--- src/rtl/mem_access_ctrl_pkg.sv ---
// Shared types and defaults for the data-memory access controller.
// Holds the FSM state encoding, bus-width defaults and the alignment helper.
package mem_access_ctrl_pkg;

    localparam int ADDR_W_DEF  = 32;
    localparam int DATA_W_DEF  = 32;
    localparam int TIMEOUT_DEF = 16;
    localparam int RD_W        = 5;

    typedef enum logic {
        ST_IDLE = 1'b0,
        ST_BUSY = 1'b1
    } state_t;

    // Only whole-word accesses are supported.
    function automatic logic word_aligned(input logic [1:0] lsb);
        return (lsb == 2'b00);
    endfunction

endpackage

--- src/rtl/mem_access_ctrl_timeout_cnt.sv ---
// Wait-cycle counter for an outstanding bus access.
// Flags expiry once TIMEOUT cycles have elapsed without a clear.
module mem_timeout_cnt #(
    parameter int TIMEOUT = 16
) (
    input  logic clk,
    input  logic rst,
    input  logic clr,
    input  logic en,
    output logic expired
);

    localparam int CW = $clog2(TIMEOUT);

    logic [CW-1:0] cnt_q;

    always_ff @(posedge clk or negedge rst) begin
        if (!rst) begin
            cnt_q <= '0;
        end else if (clr) begin
            cnt_q <= '0;
        end else if (en) begin
            cnt_q <= cnt_q + 1'b1;
        end
    end

    assign expired = (cnt_q == CW'(TIMEOUT - 1));

endmodule

--- src/rtl/mem_access_ctrl.sv ---
// Sequences word loads/stores from exe onto a req/ack data-memory bus,
// stalling the pipeline while busy and pulsing writeback or error.
module mem_access_ctrl
    import mem_access_ctrl_pkg::*;
#(
    parameter int ADDR_W  = ADDR_W_DEF,
    parameter int DATA_W  = DATA_W_DEF,
    parameter int TIMEOUT = TIMEOUT_DEF
) (
    input  logic              clk,
    input  logic              rst,
    input  logic              load_en,
    input  logic              store_en,
    input  logic [ADDR_W-1:0] addr,
    input  logic [DATA_W-1:0] data,
    input  logic [RD_W-1:0]   rd,
    input  logic              clr,
    output logic              stall,
    output logic              mem_req,
    output logic              mem_we,
    output logic [ADDR_W-1:0] mem_addr,
    output logic [DATA_W-1:0] mem_wdata,
    input  logic              mem_ack,
    input  logic [DATA_W-1:0] mem_rdata,
    output logic              wb_en,
    output logic [RD_W-1:0]   wb_rd,
    output logic [DATA_W-1:0] wb_data,
    output logic              err
);

    state_t            state_q;
    logic              mem_req_q;
    logic              mem_we_q;
    logic [ADDR_W-1:0] mem_addr_q;
    logic [DATA_W-1:0] mem_wdata_q;
    logic [RD_W-1:0]   rd_q;
    logic              wb_en_q;
    logic [RD_W-1:0]   wb_rd_q;
    logic [DATA_W-1:0] wb_data_q;
    logic              err_q;

    logic is_idle;
    logic is_busy;
    logic req_live;
    logic accept;
    logic reject;
    logic expired;

    assign is_idle  = (state_q == ST_IDLE);
    assign is_busy  = (state_q == ST_BUSY);
    assign req_live = (load_en | store_en) & ~clr;
    assign accept   = is_idle & (load_en ^ store_en) & ~clr & word_aligned(addr[1:0]);
    // Any live request that is not accepted is either dual-issued or misaligned.
    assign reject   = is_idle & req_live & ~accept;
    assign stall    = accept | (is_busy & ~mem_ack);

    mem_timeout_cnt #(.TIMEOUT(TIMEOUT)) u_timeout_cnt (
        .clk     (clk),
        .rst     (rst),
        .clr     (is_idle | mem_ack | expired),
        .en      (is_busy),
        .expired (expired)
    );

    always_ff @(posedge clk or negedge rst) begin
        if (!rst) begin
            state_q     <= ST_IDLE;
            mem_req_q   <= 1'b0;
            mem_we_q    <= 1'b0;
            mem_addr_q  <= '0;
            mem_wdata_q <= '0;
            rd_q        <= '0;
            wb_en_q     <= 1'b0;
            wb_rd_q     <= '0;
            wb_data_q   <= '0;
            err_q       <= 1'b0;
        end else begin
            wb_en_q <= 1'b0;
            err_q   <= 1'b0;
            case (state_q)
                ST_IDLE: begin
                    if (accept) begin
                        state_q     <= ST_BUSY;
                        mem_req_q   <= 1'b1;
                        mem_we_q    <= store_en;
                        mem_addr_q  <= addr;
                        mem_wdata_q <= data;
                        rd_q        <= rd;
                    end else if (reject) begin
                        err_q <= 1'b1;
                    end
                end
                ST_BUSY: begin
                    // An ack in the last allowed cycle still completes normally.
                    if (mem_ack) begin
                        state_q   <= ST_IDLE;
                        mem_req_q <= 1'b0;
                        if (!mem_we_q) begin
                            wb_en_q   <= 1'b1;
                            wb_rd_q   <= rd_q;
                            wb_data_q <= mem_rdata;
                        end
                    end else if (expired) begin
                        state_q   <= ST_IDLE;
                        mem_req_q <= 1'b0;
                        err_q     <= 1'b1;
                    end
                end
                default: begin
                    state_q   <= ST_IDLE;
                    mem_req_q <= 1'b0;
                end
            endcase
        end
    end

    assign mem_req   = mem_req_q;
    assign mem_we    = mem_we_q;
    assign mem_addr  = mem_addr_q;
    assign mem_wdata = mem_wdata_q;
    assign wb_en     = wb_en_q;
    assign wb_rd     = wb_rd_q;
    assign wb_data   = wb_data_q;
    assign err       = err_q;

endmodule

--- config.mk ---
export PLATFORM = ihp-sg13g2
export DESIGN_NAME = mem_access_ctrl
export DESIGN_NICKNAME = d
export VERILOG_FILES = /design/src/rtl/mem_access_ctrl_pkg.sv /design/src/rtl/mem_access_ctrl_timeout_cnt.sv /design/src/rtl/mem_access_ctrl.sv
export SDC_FILE = /design/constraint.sdc
export NUM_CORES = 1
export LEC_CHECK = 0
export BUFFER_PORTS_ARGS = -buffer_cell sg13g2_buf_4
export CAP_MARGIN = 20
export CELL_PAD_IN_SITES_DETAIL_PLACEMENT = 2
export CELL_PAD_IN_SITES_GLOBAL_PLACEMENT = 2
export CORE_ASPECT_RATIO = 1.4
export CORE_MARGIN = 20
export CORE_UTILIZATION = 36
export DETAILED_ROUTE_END_ITERATION = 8
export GPL_TIMING_DRIVEN = 0
export PLACE_DENSITY = 0.89
export SETUP_SLACK_MARGIN = 0.5
export SLEW_MARGIN = 10
export SYNTH_ARGS = -nofsm -noshare
export SYNTH_HDL_FRONTEND = slang
export SYNTH_HIERARCHICAL = 1
export SYNTH_SLANG_ARGS = --single-unit
--- constraint.sdc ---
create_clock -name clk -period 2.7 [get_ports clk]
set_input_delay 0.135 -clock clk [delete_from_list [all_inputs] [get_ports clk]]
set_output_delay 0.135 -clock clk [all_outputs]
set_load 0.1 [all_outputs]
==> impl_results.md <==
* Row Count at 46
* # diodes at 0
* Failing checks: max-fanout violations
* Clk sink count at 115
* Worst-Skew Late Latency at 0.37 ns
* Worst path max stage delay at 0.24 ns
* Clock Skews at 0.00791 ns
* Die W at 166 um
* Top cell type by total area after synthesis: dfrbpq_1
* # nets final at 768
* Initial Util at 36.7%
* Reg2Reg Setup Slack at 1.04 ns
* # Post-CTS Setup Buffers at 0
* Metal3 wire len at 10800 um
* CP required at 2.57 ns
* Boundary pin count at 213
* Routed Antenna Nets at 0
* Filler cells at roughly 1000
* Final hold viol count at 0
* Maximum buffer depth of the clock tree at 3
* Htree depth at 5
* Critical path data arrival time at between 1.5 and 2 ns
* Critical Path Sink Type: primary output
* Drt drc at 0
* Post-placement cell count at 509
* Die area at approximately 36000 um2
* Clock transition at path regs at 0.02 ns
* RSZ-0062 raised after global routing: false
* Final Core Density at about two thirds
* Min Tclk post-route at 1.94 ns
* Routed len/inst at 44.6 um
* Hold crit path type: input pin to register
* Layout area overhead at 81.2%
* WL final at 30000 um
* Largest net degree at the start of global routing at 17
* Pins Over Slew Limit at 0
* Status: finished with violations
* Crit-path max FO at 8
* 1st-pass router iterations at 4
* Seq/Total Area, Yosys at 69.9%
* Initial antenna violation count at 0
* Die H at roughly 220 um
* Max Fclk at 516 MHz
* Synth cell types at 22
* Clock root buffer: buf_8
* First-pass GRT wire length at 42600 um
* Slew HR at 89.1%
* CTS tree: built
* Worst-Margin Slew at 0.273 ns
* DR iter-0 viols at 151
* Vias in the first global route at about 4300
* Slowest CP cell: or4_1
* Share of layout cells above drive strength 1 at between 40% and 50%
* Port bufs at 212
* DR WL Metal4 at 280 um
* Setup violators final at 0
* Final Non-Filler Cells at 672
* Startpoint Class: register
* Avg Cell Area, Syn at 30.5 um2
* Crit-path cells: buf_1 > or4_1 > buf_4 > buf_2 > buf_8 > buf_1 > o21ai_1 > buf_4
* Synth warn at 4
* Crit Path Category: register to primary output
* #FFs+latches synth at 115
* Vias per Instance at 5.65
* Hold Path Cell Cnt at 4
* Setup_tns at 0 ns
* Pwr Density at 583 nW/um2
* Worst reg-to-reg path cell count at 7
* Post-DP HPWL at about 18000 um
* Pins over their fanout limit at 1
* TritonCTS Buffers at 49
* Post-synth top area share at a little over two thirds
* CORE AREA at 22000 um2
* Max Cap Viol at 0
* Via count at 3800
* DRT Metal2 WL at 18900 um
* Post-synthesis cell count at between 200 and 300
* GRT Total Usage at 11.2%
* Grt ovf at 0
* Leak Pwr at about 0.63 uW
* Cell area after synthesis at just over 8000 um2
* Peak VDD IR at 9.56 mV
* Syn nets at 371
* Top post-synthesis cells by area: dfrbpq_1, mux2_1, buf_8
* Final worst path period share at 71.8%
* Routability cong. at 0.616
* Num tapcells at 0
[where the power goes]
| part | total (uW) | switching [uW] | internal [uW] |
|---|---|---|---|
| clock | 2550 | 785 | 1770 |
| combinational | 2800 | 1960 | 839 |
| sequential | 3160 | 225 | 2930 |
[path summary, 6_finish.rpt]
check / startpoint / endpoint
max in group asynchronous: rst / mem_wdata[16]$_DFFE_PN0P_
worst min register to register: mem_addr[1]$_DFFE_PN0P_ / mem_addr[1]$_DFFE_PN0P_
worst min-delay path: clr / err$_DFF_PN0_
min in group asynchronous: rst / u_timeout_cnt/cnt_q[3]$_DFFE_PN0P_
worst max-delay path: is_busy$_DFF_PN0_ / stall
worst max register to register: is_busy$_DFF_PN0_ / wb_rd[3]$_DFFE_PN0P_
[through the flow]
stage | setup slack [ns] | total power [uW] | hold slack (ns) | instance area, um2
after global routing | 0.613 | 8720 | 0.00766 | 14600
after detailed placement | 0.974 | 5780 | 0.271 | 11400
after CTS | 0.530 | 8420 | 0.00485 | 14600
after global placement | 1.54 | 5720 | 0.268 | 11100
final | 0.761 | 8510 | 0.0117 | 14600
after floorplan | 1.48 | 4930 | 0.232 | 8060
[flip-flops by register name, summed over array words and instances, names as in the netlist]
signal and cells:
wb_data 32, mem_addr 32, wb_en 1, mem_wdata 32, u_timeout_cnt/cnt_q 4, mem_we 1, is_busy 1, wb_rd 5
rd_q 5, mem_req 1, err 1
[cell usage after synthesis]
cell type and number:
dfrbpq_1 115, or4_1 1, nand3b_1 1, buf_4 1
buf_8 7, nor2b_1 1, or2_1 1, nand2b_1 1
buf_2 3, inv_1 2, xor2_1 3, a21oi_1 1
mux2_1 105, o21ai_1 4, and4_1 1, nand3_1 1
and2_1 2, nand2_1 5, nor2_1 5, nand4_1 1
buf_1 1, xnor2_1 2
[cell families after synthesis]
logic type                after synthesis  share of synthesized area (%)
DFF                                   115                           69.9
and+or+nand+nor                        20                           2.23
AOI/OAI and AO/OA                       5                          0.563
buffers and inverters                  14                           2.79
xor gates and xnor gates                5                          0.900
muxes                                 105                           23.6
[critical path, delay by kind of cell, from the launching register on]
kind	cells	cell delay, ns
DFF	1	0.20
buffers and inverters	6	0.92
and+or+nand+nor	1	0.24
AOI/OAI and AO/OA	1	0.08
[layout by cell type (no fill, tap or decap), types with 3 or more instances in the layout]
master / count
buf_1: 33
buf_16: 16
buf_2: 4
buf_4: 213
buf_8: 40
dfrbpq_1: 115
dlygate4sd3_1: 101
inv_1: 15
mux2_1: 105
nand2_1: 5
nor2_1: 5
o21ai_1: 4
xor2_1: 3
[layout make-up]
| class | count | area (um2) | area share (%) |
|---|---|---|---|
| flip-flops and latches | 115 | 5630 | 38.6 |
| clock buffers | 49 | 1500 | 10.3 |
| multi-input cells | 135 | 2200 | 15.1 |
| inverters | 2 | 10.9 | 0.0745 |
| repair buffers | 346 | 4970 | 34.0 |
| clock inverters | 13 | 70.8 | 0.485 |
| plain buffers | 12 | 214 | 1.47 |
[repair_timing]
| item | 4_1_cts | 5_1_grt |
|---|---|---|
| hold buffers | 101 | 0 |
| endpoints found under the setup margin | 0 | 1 |
| resized for setup | 0 | 1 |
| hold endpoints to repair | 101 | 0 |
[layer usage]
layer | vias up | track usage [%] | part of all wire (%)
Metal2 | 1925 | 32.9 | 63
Metal4 | 0 | 0.0373 | 0.93
Metal5 | - | 0 | 0
Metal3 | 43 | 14.0 | 36
Metal1 | 1832 | - | -
Power figures use the tool's default switching activity.
